`config.mk`:
```
export PLATFORM = asap7
export DESIGN_NAME = result_display_driver
export DESIGN_NICKNAME = d
export VERILOG_FILES = /design/src/rtl/result_display_driver.sv
export SDC_FILE = /design/constraint.sdc
export NUM_CORES = 1
export LEC_CHECK = 0
export BUFFER_PORTS_ARGS = -buffer_cell BUFx2_ASAP7_75t_R
export CORE_UTILIZATION = 40
export CORNER = WC
export CTS_CLUSTER_SIZE = 28
export DETAILED_ROUTE_END_ITERATION = 8
export PLACE_DENSITY_LB_ADDON = 0.1
export SYNTH_ARGS = -nofsm -noshare
export SYNTH_HDL_FRONTEND = slang
export SYNTH_SLANG_ARGS = --single-unit
```
`constraint.sdc`:
```
# times in ps, capacitances in fF
create_clock -name clk -period 1100 [get_ports clk]
set_input_delay 220 -clock clk [delete_from_list [all_inputs] [get_ports clk]]
set_output_delay 220 -clock clk [all_outputs]
set_load 1 [all_outputs]
```
`src/rtl/result_display_driver.sv`:
```
// Binary-to-BCD converter (sequential double-dabble, one shift per clock) feeding a
// 4-digit common-anode 7-segment scan driver that keeps showing the last result.
module result_display_driver #(
    parameter int REFRESH_DIV = 16
) (
    input  logic        clk,
    input  logic        reset,
    input  logic        load,
    input  logic [7:0]  value,
    output logic        busy,
    output logic        done,
    output logic [11:0] bcd,
    output logic [3:0]  an,
    output logic [6:0]  seg,
    output logic        dp
);

    typedef enum logic [1:0] {
        IDLE  = 2'd0,
        SHIFT = 2'd1,
        DONE  = 2'd2
    } state_t;

    localparam int CNT_W = (REFRESH_DIV > 2) ? $clog2(REFRESH_DIV) : 1;
    localparam logic [CNT_W-1:0] CNT_MAX = CNT_W'(REFRESH_DIV - 1);

    // Segment code used for both blanked digits and the unreachable nibbles 10-15.
    localparam logic [3:0] BLANK_NIB = 4'hF;
    localparam logic [6:0] SEG_BLANK = 7'b1111111;

    state_t           state;
    logic [7:0]       bin_sr;
    logic [11:0]      scratch;
    logic [11:0]      scratch_adj;
    logic [2:0]       bit_cnt;
    logic [CNT_W-1:0] refresh_cnt;
    logic [1:0]       digit_idx;
    logic [3:0]       digit_nib;

    function automatic logic [3:0] dabble(input logic [3:0] nib);
        return (nib >= 4'd5) ? nib + 4'd3 : nib;
    endfunction

    function automatic logic [6:0] decode(input logic [3:0] nib);
        case (nib)
            4'd0:    return 7'b1000000;
            4'd1:    return 7'b1111001;
            4'd2:    return 7'b0100100;
            4'd3:    return 7'b0110000;
            4'd4:    return 7'b0011001;
            4'd5:    return 7'b0010010;
            4'd6:    return 7'b0000010;
            4'd7:    return 7'b1111000;
            4'd8:    return 7'b0000000;
            4'd9:    return 7'b0010000;
            default: return SEG_BLANK;
        endcase
    endfunction

    assign scratch_adj = {dabble(scratch[11:8]), dabble(scratch[7:4]), dabble(scratch[3:0])};

    // NOTE: sequential state uses non-blocking assignments so every register samples
    // the pre-edge values, independent of statement order within the block.
    always_ff @(posedge clk) begin
        if (reset) begin
            state   <= IDLE;
            busy    <= 1'b0;
            done    <= 1'b0;
            bcd     <= 12'h000;
            bin_sr  <= 8'h00;
            scratch <= 12'h000;
            bit_cnt <= 3'd0;
        end else begin
            done <= 1'b0;
            case (state)
                IDLE: begin
                    if (load) begin
                        bin_sr  <= value;
                        scratch <= 12'h000;
                        bit_cnt <= 3'd7;
                        busy    <= 1'b1;
                        state   <= SHIFT;
                    end
                end
                SHIFT: begin
                    // Max input is 255, so the adjusted hundreds nibble never reaches bit 11.
                    {scratch, bin_sr} <= {scratch_adj[10:0], bin_sr, 1'b0};
                    bit_cnt           <= bit_cnt - 3'd1;
                    if (bit_cnt == 3'd0) begin
                        state <= DONE;
                    end
                end
                DONE: begin
                    bcd   <= scratch;
                    done  <= 1'b1;
                    busy  <= 1'b0;
                    state <= IDLE;
                end
                default: begin
                    busy  <= 1'b0;
                    state <= IDLE;
                end
            endcase
        end
    end

    always_ff @(posedge clk) begin
        if (reset) begin
            refresh_cnt <= '0;
            digit_idx   <= 2'd0;
        end else if (refresh_cnt == CNT_MAX) begin
            refresh_cnt <= '0;
            digit_idx   <= digit_idx + 2'd1;
        end else begin
            refresh_cnt <= refresh_cnt + CNT_W'(1);
        end
    end

    // NOTE: digit_nib gets a default before the case so no path leaves it unassigned,
    // which would otherwise infer a latch.
    always_comb begin
        digit_nib = BLANK_NIB;
        case (digit_idx)
            2'd0: digit_nib = bcd[3:0];
            2'd1: digit_nib = (bcd[11:8] == 4'd0 && bcd[7:4] == 4'd0) ? BLANK_NIB : bcd[7:4];
            2'd2: digit_nib = (bcd[11:8] == 4'd0) ? BLANK_NIB : bcd[11:8];
            default: digit_nib = BLANK_NIB;
        endcase
    end

    // Anode and segments both derive from the registered digit_idx, so they switch together.
    assign an  = ~(4'b0001 << digit_idx);
    assign seg = decode(digit_nib);
    assign dp  = 1'b1;

endmodule

```
* Yosys cells after proc, flatten, opt, wreduce, memory -nomap -nowiden
Memories as Yosys holds them, arrays and structs flattened.
Cells that the tools add are included.
Widths: inputs -> output; s select.
** Operators by class
- $add $sub $neg :: 6
- Magnitude comparators :: 3
- Equal/unequal tests :: 7
- Shifts and indexed selects :: 1
- Multiplexer cells :: 18
- Bitwise gates (word level) :: 2
- Reductions and logical operators :: 11
** Operator list (number)
- $pmux 12 s2 :: 1
- $mux 4 :: 4
- $pmux 8 s2 :: 1
- $ge 4x3->1 const B :: 3
- $mux 12 :: 1
- $pmux 4 s3 :: 1
- $add 4x2->4 const B :: 2
- $logic_not 4->1 :: 2
- $mux 8 :: 1
- $mux 3 :: 2
- $pmux 3 s2 :: 1
- $reduce_and 2->1 :: 3
- $add 4x1->4 const B :: 1
- $eq 2x1->1 const B :: 2
- $eq 2x2->1 const B :: 2
- $eq 4x4->1 const B :: 1
- $logic_not 2->1 :: 2
- $mux 2 :: 2
- $ne 2x2->1 const B :: 2
- $not 4->4 :: 1
- $pmux 2 s2 :: 1
- $shl 1x2->4 const A :: 1
- $add 3x2->3 const B :: 1
- $logic_not 3->1 :: 1
- other kinds (8) :: 9
** Storage, ports and cells
- Bits in registers :: 45
- Memory bits (read-only) :: 112
- Output and inout bits :: 26
- Word-level logic and storage cells :: 58
- Memories :: 1
** Memories
- (name not given) :: words 16, width 7, rd ports 1, clocked after Yosys merged registers in 0, wr ports 0, RTL line 45 : case (nib)

* Longest topological paths before layout
Gate-level depths: netlist (run 1).
An unclocked memory read counts as a cell.
- Depth in word-level cells :: 5
- Gate-level depth with buffers :: 8
- Depth with buffers taken out :: 5

* Worst setup path after synthesis (run 1)
OpenSTA, ideal clock, no wires.
- Path kind :: register -> output
- Start :: register digit_idx[0]
- End :: output seg[3]
- Arrival :: 373.9 ps
- Slack :: 506.1 ps
- Cell stages (with the launch flop) :: 8
- Path buffers :: 2
- Cell sequence :: DFFHQNx1 -> BUFx12f -> INVx8 -> OR4x1 -> AO32x1 -> BUFx6f -> OA21x2 -> AO221x2
** On the way
- Cells in the longest elaborated chain, start to end :: 3
** RTL lines
- start: declaration :: RTL line 37 : logic [1:0] digit_idx;
- start signal: assignment :: RTL line 113 : digit_idx <= digit_idx + 2'd1;
- $eq 2x2->1 (tied with other cells) :: RTL line 123 : case (digit_idx)
- $pmux 4 s3 * :: RTL line 123
- $mem_v2 16x7 *
- end: declaration :: RTL line 14 : output logic [6:0] seg,
Mark *: on every way between the ends. The rest lies on a longest branch, timed or not.

* Worst setup path after layout (run 1)
- Start :: register digit_idx[1]
- End :: output seg[3]
Same word-level chain as after synthesis.

==> flow_metrics.py, run 1 <==
metrics = {
    "routing": {
        "wl_per_cell_um": 1.68,
        "remaining_drc_errors": 0,
        "routed_wl_um": 630,
        "drtIter0Drc": 61,
        "dr_wl_m3_um": 290,
        "vias_per_cell": 6.72,
        "drt_pass1_iterations": 3,
        "vias": 2512,
        "postRouteAntennaNets": 0,
        "wl_m2_um": 283,
        "wl_m4_um": 32,
    },
    "final_layout": {
        "fin_nets": 314,
        "fillers": 475,
        "syn_to_final_growth_pct": 6.80,
        "stdcell_area_um2": 39.1,
        "antenna_cells": 0,
        "multiInputGateArea_um2": 18.1,
        "drive_above_1_share_pct": 30.6,
        "ff_latch_area_um2": 13.1,
    },
    "grt": {
        "grt_pass1_wl_mm": 1.04,
        "grt_remaining_overflow": 0,
        "first_global_vias": 2360,
        "grt_max_degree": 35,
        "grt_util_all_layers_pct": 5.76,
    },
    "min_path": {
        "holdPathStages": 1,
        "min_path_type": "register to register",
        "min_to": "scratch[0]",
        "hp-start": "bin_sr[7]",
    },
    "clocking": {
        "cts_resized": 0,
        "cts_tree": "done",
        "clockBufferDepth": 2,
        "cts_made_buffers": 5,
        "htreeDepth": 2,
        "clkTransAtPathRegs_ps": 72,
        "hold_buffers": 0,
        "clock-sinks": 45,
        "cts_root_buf": "BUFx2",
        "cts_setup_buffers": 0,
        "clk_latency_ps": 87,
    },
    "logic_synthesis": {
        "synth_fp_nets": 312,
        "synth_cells": 301,
        "syn_area_um2": 36.6,
        "avgSynthCellArea_um2": 0.122,
        "ys_async_sr_fraction_pct": 0,
        "ys.flop_type": "DFFHQNx1",
        "synth_cell_types": 35,
        "netlist_top_cells_area": "DFFHQNx1 (36%), AO21x1 (8.4%), BUFx2 (7.2%), NAND2x1 (4.5%), AO32x1 (4.5%)",
        "ys_ff_latch": 45,
        "yosysSeqAreaShare_pct": 35.8,
        "yosysTopAreaCell": "DFFHQNx1",
        "yosysWarnings": 1,
        "synth.top_cell.area_share_pct": 35.8,
    },
    "worst_setup_path": {
        "reg2reg_to": "bin_sr[2]",
        "r2r_setup_slack_ps": 606,
        "crit_required_ps": 880,
        "crit-reg2reg-launch": "state[1]",
        "setup.worst_path.start_class": "register",
        "crit_type": "register to output port",
        "cp_max_fo": 12,
        "worst-r2r-cell-count": 4,
        "critPathArrivalTime_ps": 601,
        "end_kind": "output port",
    },
    "floorplanning": {
        "rows": 35,
        "die_w_um": 11.6,
        "io_pins": 37,
        "die_area_um2": 134,
        "coreArea_um2": 89.8,
        "die_h_um": 11.6,
        "start_util_pct": 40.8,
    },
    "sta": {
        "tightestPinTransition_ps": 218,
        "rsz0062_at_grt": "false",
        "setup_viol": 0,
        "setup_slack_ps": 279,
        "finalMaxSlewViolations": 0,
        "setup_tns_ps": 0,
        "finalHoldViolCount": 0,
        "relSlewSlack_pct": 31.7,
        "finalCritPeriodShare_pct": 74.6,
        "fmax_mhz": 1220,
        "finClkSkew_ps": 10.5,
        "fin_crit_ps": 821,
    },
    "place": {
        "place_area_um2": 37.9,
        "portBuffers": 35,
        "post-place-ws_ps": 384,
        "gp_congestion": 0.525,
        "dp_hpwl_um": 457,
    },
    "power_and_ir_drop": {
        "power.density_mw_per_mm2": 2120,
        "total_power_mw": 0.0831,
        "combPwrFrac_pct": 17.4,
        "p_int_mw": 0.0604,
        "swShare_pct": 26.7,
        "power_frac_seq_pct": 51.6,
        "p_sw_mw": 0.0221,
        "p_leak_nw": 514,
        "peakVddDrop_mv": 0.620,
        "clkPwrFrac_pct": 31.1,
    },
    "job": {
        "maxCapViolCount": 0,
    },
    "status": {
        "status": "completed",
    },
}
-- worst max path at each step --
stage	startpoint	end	slack, ps	cells after the start
5_1_grt	digit_idx[1]	seg[3]	256	6
2_1_floorplan	digit_idx[0]	seg[3]	506	7
4_1_cts	digit_idx[1]	seg[3]	276	6
3_5_place_dp	digit_idx[1]	seg[3]	384	6
6_report	digit_idx[1]	seg[3]	279	6
3_3_place_gp	digit_idx[1]	seg[3]	389	6
-- synth_stat cells (all sizes together) (2+ instances only) --
library cell / count
AND2: 6
OA211: 14
NAND2: 20
BUF: 41
AND3: 13
AOI21: 5
OAI22: 8
AO22: 2
NOR2: 7
DFFHQN: 45
OA21: 11
OR4: 4
OR3: 7
AO32: 14
XOR2: 2
AO33: 2
AO21: 35
OR2: 2
AO221: 3
AND4: 6
OAI21: 5
AOI22: 2
XNOR2: 4
INV: 41
-- worst max-delay path: stages, from the launching register on --
cell and delay [ps]:
DFFHQNx1 135, INVx1 65, AO21x1 39, AO32x1 104, XNOR2x2 85, AO221x2 55
BUFx2 32
-- power by group through the flow --
stage	logic, mW	registers, mW	clock network [mW]
2_1_floorplan	0.0138	0.0435	0
3_3_place_gp	0.0144	0.0445	0
3_5_place_dp	0.0145	0.0445	0
4_1_cts	0.0145	0.0429	0.0264
5_1_grt	0.0153	0.0431	0.0274
6_report	0.0144	0.0428	0.0258
-- cells in the final DEF (no fill, tap or decap), types with 8 or more instances in the layout --
| cell type | n |
|---|---|
| AND3x1 | 13 |
| AO21x1 | 35 |
| AO32x1 | 14 |
| BUFx2 | 41 |
| DFFHQNx1 | 45 |
| INVx1 | 37 |
| NAND2x1 | 19 |
| OA211x2 | 14 |
| OA21x2 | 11 |
| OAI22x1 | 8 |
-- final cells by class --
type,instances,share of cell area [%]
multi-input cells,173,46.3
flip-flops and latches,45,33.5
repair buffers,36,6.71
well taps,70,5.22
inverters,41,4.96
clock buffers,7,2.35
clock inverters,1,0.820
tie cells,1,0.112
-- state kept, by name, summed over array words and instances, names as in the netlist --
name         count
scratch         12
done             1
digit_idx        2
state            2
bin_sr           8
bcd             12
refresh_cnt      4
bit_cnt          3
busy             1
-- kinds of logic after synthesis --
family	after synthesis	share of synthesized area, %
buffers and inverters	82	14.6
XOR/XNOR	6	2.63
AO/OA/AOI/OAI	102	30.6
AND/OR/NAND/NOR	65	16.2
other	1	0.119
flip-flops	45	35.8
-- routing by layer --
layer	part of all wire, %	vias up	global-route usage [%]
M7	0	-	0
M6	0	0	0
M5	3.7	0	1.97
M4	5.1	29	1.28
M3	46	99	11.0
M2	45	1353	13.9
M1	-	1031	-
-- stage by stage --
step | util [%] | hold WS [ps] | instances
finish | 43.6 | 69.8 | 374
global route | 43.6 | 74.3 | 374
CTS | 43.6 | 72.2 | 374
detailed placement | 42.2 | 75.8 | 366
global placement | 42.2 | 75.4 | 366
floorplan | - | 73.8 | 301
Power figures use the tool's default switching activity.
==> run 2, diff against run 1 <==
Clock period 1100 ps to 825 ps, I/O delays scaled along.
==> run 2 against run 1 <==
Effect of this change: sequential power is 33% higher; utilization decreased by 0.50 points; cell area is 1.2% lower; global-route usage barely moved; clock power up 7.8%; flip-flop and latch count unchanged.
==> flow_metrics.py, run 2 (synthesis gave the netlist of run 1 again) <==
metrics = {
    "status": {
        "status": "completed",
    },
    "routing": {
        "postRouteAntennaNets": 0,
        "top_layer": "M5",
        "vias_per_cell": 6.67,
        "dr_wl_m3_um": 294,
        "drt_pass1_iterations": 3,
        "remaining_drc_errors": 0,
        "vias": 2493,
        "wl_m4_um": 30,
        "wl_per_cell_um": 1.68,
        "routed_wl_um": 630,
        "drtIter0Drc": 75,
        "wl_m2_um": 286,
    },
    "sta": {
        "setup_viol": 0,
        "fmax_mhz": 1310,
        "setup_tns_ps": 0,
        "finClkSkew_ps": 9.67,
        "finalHoldViolCount": 0,
        "fin_crit_ps": 766,
        "tightestPinTransition_ps": 225,
        "finalCritPeriodShare_pct": 92.8,
        "finalMaxSlewViolations": 0,
        "relSlewSlack_pct": 29.8,
        "rsz0062_at_grt": "false",
    },
    "clocking": {
        "clk_latency_ps": 84,
        "hold_buffers": 0,
        "cts_tree": "done",
        "cts_made_buffers": 5,
        "clkTransAtPathRegs_ps": 65,
        "htreeDepth": 2,
        "clock-sinks": 45,
        "cts_root_buf": "BUFx2",
        "cts_setup_buffers": 0,
        "cts_resized": 0,
        "clockBufferDepth": 2,
    },
    "worst_setup_path": {
        "crit_end": "seg[3]",
        "crit_path_top_delay_cell": "DFFHQNx1",
        "reg2reg_to": "scratch[0]",
        "max_stage_delay_ps": 135,
        "critPathArrivalTime_ps": 601,
        "crit_path_start": "digit_idx[1]",
        "setup.worst_path.start_class": "register",
        "end_kind": "output port",
        "crit-reg2reg-launch": "state[1]",
        "r2r_setup_slack_ps": 328,
        "crit_type": "register to output port",
        "crit_required_ps": 660,
        "worst-r2r-cell-count": 4,
        "worstPathCellList": "INVx1 -> AO21x1 -> AO32x1 -> XNOR2x2 -> AO221x2 -> BUFx2",
        "cp_max_fo": 12,
    },
    "floorplanning": {
        "die_area_um2": 134,
        "rows": 35,
        "die_w_um": 11.6,
        "die_h_um": 11.6,
        "io_pins": 37,
        "coreArea_um2": 89.8,
        "start_util_pct": 40.8,
    },
    "place": {
        "dp_hpwl_um": 458,
        "portBuffers": 35,
        "gp_congestion": 0.525,
        "dp.cells": 366,
    },
    "grt": {
        "grt_util_all_layers_pct": 5.79,
        "grt_max_degree": 35,
        "grt_pass1_wl_mm": 1.04,
        "grt_remaining_overflow": 0,
        "first_global_vias": 2344,
    },
    "power_and_ir_drop": {
        "peakVddDrop_mv": 0.771,
        "total_power_mw": 0.104,
        "p_leak_nw": 509,
        "power.density_mw_per_mm2": 2690,
    },
    "final_layout": {
        "fin_nets": 314,
        "fillers": 488,
        "ff_latch_area_um2": 13.1,
        "final_common_cell": "DFFHQNx1",
        "antenna_cells": 0,
        "top_regs": "bcd (12), scratch (12), bin_sr (8)",
        "final_cell_mix": "DFFHQNx1 (45), BUFx2 (41), INVx1 (37)",
        "drive_above_1_share_pct": 30.6,
        "instances_no_fill": 374,
        "syn_to_final_growth_pct": 5.57,
        "multiInputGateArea_um2": 18.1,
    },
    "min_path": {
        "holdPathStages": 1,
        "min_path_type": "register to register",
        "hp-start": "bin_sr[7]",
    },
    "job": {
        "maxCapViolCount": 0,
    },
}
## run 2: final cells by class
class,instances,share of cell area [%]
Clock buffer,7,1.77
Clock inverter,1,0.264
Inverter,41,5.01
Multi-Input combinational cell,173,46.9
Sequential cell,45,33.9
Tap cell,70,5.28
Tie cell,1,0.113
Timing Repair Buffer,36,6.78
## run 2: how the worst min path moves through the flow
stage	slack, ps	end
final	72	scratch[0]
after global routing	74	scratch[0]
after CTS	72	scratch[0]
after detailed placement	76	bin_sr[4]
after global placement	75	bin_sr[3]
after floorplan	74	bin_sr[1]
## run 2: where the power goes
group | internal [mW] | switching (mW)
combinational | 0.00953 | 0.00920
sequential | 0.0541 | 0.00292
clock | 0.0113 | 0.0165
total | 0.0749 | 0.0287
## run 2: worst max-delay path, delay by kind of cell, from the launching register on
family / cells / cell delay [ps]
flip-flops: 1 / 135
buffers and inverters: 2 / 97
XOR/XNOR: 1 / 85
AO/OA/AOI/OAI: 3 / 199
## run 2: through the flow
step                hold slack, ps  worst slack (ps)  instance area, µm²  utilization (%)
floorplan                     73.8               286                36.6                -
global placement              75.4               169                37.9             42.2
detailed placement            75.6               161                37.9             42.2
CTS                           72.2              56.0                38.7             43.1
global route                  74.1              39.3                38.7             43.1
finish                        72.4              59.2                38.7             43.1
## run 2: routing by layer
layer | global-route usage (%) | vias to the layer above
M1 | - | 1031
M2 | 13.6 | 1338
M3 | 11.4 | 94
M4 | 1.55 | 30
M5 | 1.69 | 0
M6 | 0 | 0
M7 | 0 | -
==> run 3, diff against run 2 <==
--- a/config.mk
+++ b/config.mk
@@ -6,5 +6,7 @@
 export NUM_CORES = 1
 export LEC_CHECK = 0
+export ABC_AREA = 0
 export BUFFER_PORTS_ARGS = -buffer_cell BUFx2_ASAP7_75t_R
+export CORE_MARGIN = 2
 export CORE_UTILIZATION = 40
 export CORNER = WC
==> constraint.sdc (replaced) <==
# times in ps, capacitances in fF
create_clock -name clk -period 825 [get_ports clk]
set_input_delay 165 -clock clk [delete_from_list [all_inputs] [get_ports clk]]
set_output_delay 165 -clock clk [all_outputs]
set_load 2 [all_outputs]
==> run 3 against run 2 <==
Effect of this change: wire length increased by 3.0%; sequential share of layout area shrank 0.40 points; total power rose by 14%; cell area is 1.2% higher; global-route usage is 1.5 points lower; hold slack improved by 1.9 ps; first-iteration DRC count fell by 41%; cell count decreased by 0.53%; die area up 38%; via count shrank 0.16%; maximum frequency shrank 0.13%; largest cell class unchanged; highest routed layer unchanged.
==> flow_metrics.py, run 3 (synthesis gave the netlist of run 1 again) <==
metrics = {
    "status": {
        "status": "completed",
    },
    "routing": {
        "wl_m4_um": 46,
        "routed_wl_um": 649,
        "wl_per_cell_um": 1.74,
        "dr_wl_m3_um": 288,
        "wl_m2_um": 287,
        "top_layer": "M5",
        "postRouteAntennaNets": 0,
        "drtIter0Drc": 44,
        "drt_pass1_iterations": 3,
        "remaining_drc_errors": 0,
        "vias": 2489,
        "vias_per_cell": 6.69,
    },
    "power_and_ir_drop": {
        "swShare_pct": 24.7,
        "peakVddDrop_mv": 0.929,
        "combPwrFrac_pct": 16.6,
        "power.density_mw_per_mm2": 3020,
        "p_int_mw": 0.0884,
        "clkPwrFrac_pct": 35.0,
        "total_power_mw": 0.118,
        "power_frac_seq_pct": 48.3,
        "p_leak_nw": 522,
        "p_sw_mw": 0.0292,
    },
    "place": {
        "place_area_um2": 37.8,
        "dp.cells": 364,
        "post-place-ws_ps": 158,
        "portBuffers": 35,
        "dp_hpwl_um": 488,
        "gp_congestion": 0.532,
    },
    "job": {
        "maxCapViolCount": 0,
    },
    "final_layout": {
        "drive_above_1_share_pct": 30.6,
        "fin_nets": 314,
        "instances_no_fill": 372,
        "antenna_cells": 0,
        "final_cell_mix": "DFFHQNx1 (45), BUFx2 (42), INVx1 (37)",
        "stdcell_area_um2": 39.1,
        "final_common_cell": "DFFHQNx1",
        "top_regs": "bcd (12), scratch (12), bin_sr (8)",
        "fin_util_pct": 44.9,
        "fillers": 457,
        "syn_to_final_growth_pct": 6.84,
    },
    "clocking": {
        "cts_setup_buffers": 0,
        "cts_tree": "done",
        "hold_buffers": 0,
        "htreeDepth": 2,
        "clk_latency_ps": 84,
        "cts_made_buffers": 5,
        "clockBufferDepth": 2,
        "cts_resized": 0,
        "clkTransAtPathRegs_ps": 66,
        "clock-sinks": 45,
        "cts_root_buf": "BUFx2",
    },
    "floorplanning": {
        "coreArea_um2": 87.2,
        "die_h_um": 13.6,
        "die_w_um": 13.6,
        "die_area_um2": 184,
        "rows": 34,
        "start_util_pct": 42.0,
        "io_pins": 37,
    },
    "sta": {
        "relSlewSlack_pct": 30.1,
        "finalCritPeriodShare_pct": 92.9,
        "finalMaxSlewViolations": 0,
        "finalHoldViolCount": 0,
        "setup_viol": 0,
        "fin_crit_ps": 767,
        "setup_tns_ps": 0,
        "fmax_mhz": 1300,
        "tightestPinTransition_ps": 224,
        "rsz0062_at_grt": "false",
        "hold_ws_ps": 74.3,
        "setup_slack_ps": 58.3,
        "finClkSkew_ps": 10.5,
    },
    "grt": {
        "grt_max_degree": 35,
        "grt_remaining_overflow": 0,
        "grt_pass1_wl_mm": 1.06,
        "first_global_vias": 2210,
        "grt_util_all_layers_pct": 4.30,
    },
    "worst_setup_path": {
        "end_kind": "output port",
        "critPathArrivalTime_ps": 602,
        "r2r_setup_slack_ps": 330,
        "crit_required_ps": 660,
        "crit-reg2reg-launch": "state[1]",
        "crit_type": "register to output port",
        "reg2reg_to": "bin_sr[1]",
        "worst-r2r-cell-count": 4,
        "setup.worst_path.start_class": "register",
        "cp_max_fo": 12,
    },
    "min_path": {
        "holdPathStages": 1,
        "min_to": "scratch[0]",
        "min_path_type": "register to register",
        "hp-start": "bin_sr[7]",
    },
}
## run 3: cell count changes in the layout (fill, tap and decap cells not counted), sizes merged
| cell | change |
|---|---|
| BUF | +1 |
| INV | -1 |
## run 3: power groups by stage
stage                     clock, mW  combinational (mW)  sequential (mW)
final                        0.0414              0.0197           0.0571
after CTS                    0.0422              0.0199           0.0571
after global routing         0.0439              0.0208           0.0574
after floorplan                   0              0.0188           0.0580
after detailed placement          0              0.0198           0.0592
after global placement            0              0.0198           0.0592
## run 3: critical path, cell delays in order (launching register included)
cell	delay [ps]
DFFHQNx1	135
INVx1	65
AO21x1	39
AO32x1	104
XNOR2x2	84
AO221x2	54
BUFx2	35
## run 3: how the worst max path moves through the flow
stage | from | end | slack (ps) | cells after the start
2_1_floorplan | digit_idx[0] | seg[3] | 282 | 7
3_3_place_gp | digit_idx[1] | seg[3] | 166 | 6
3_5_place_dp | digit_idx[1] | seg[3] | 158 | 6
4_1_cts | digit_idx[1] | seg[3] | 52 | 6
5_1_grt | digit_idx[1] | seg[3] | 25 | 6
6_report | digit_idx[1] | seg[3] | 58 | 6
## run 3: layout make-up
class / count / area (µm²) / area share (%)
repair buffers: 36 / 2.62 / 6.70
tie cells: 1 / 0.0437 / 0.112
inverters: 41 / 1.94 / 4.95
well taps: 68 / 1.98 / 5.07
multi-input cells: 173 / 18.1 / 46.3
clock buffers: 8 / 1.31 / 3.35
flip-flops and latches: 45 / 13.1 / 33.5
## run 3: per-layer routing
metal,GRT usage (%),up-vias
M1,-,1031
M2,10.5,1323
M3,7.65,109
M4,1.43,26
M5,1.51,0
M6,0,0
M7,0,-
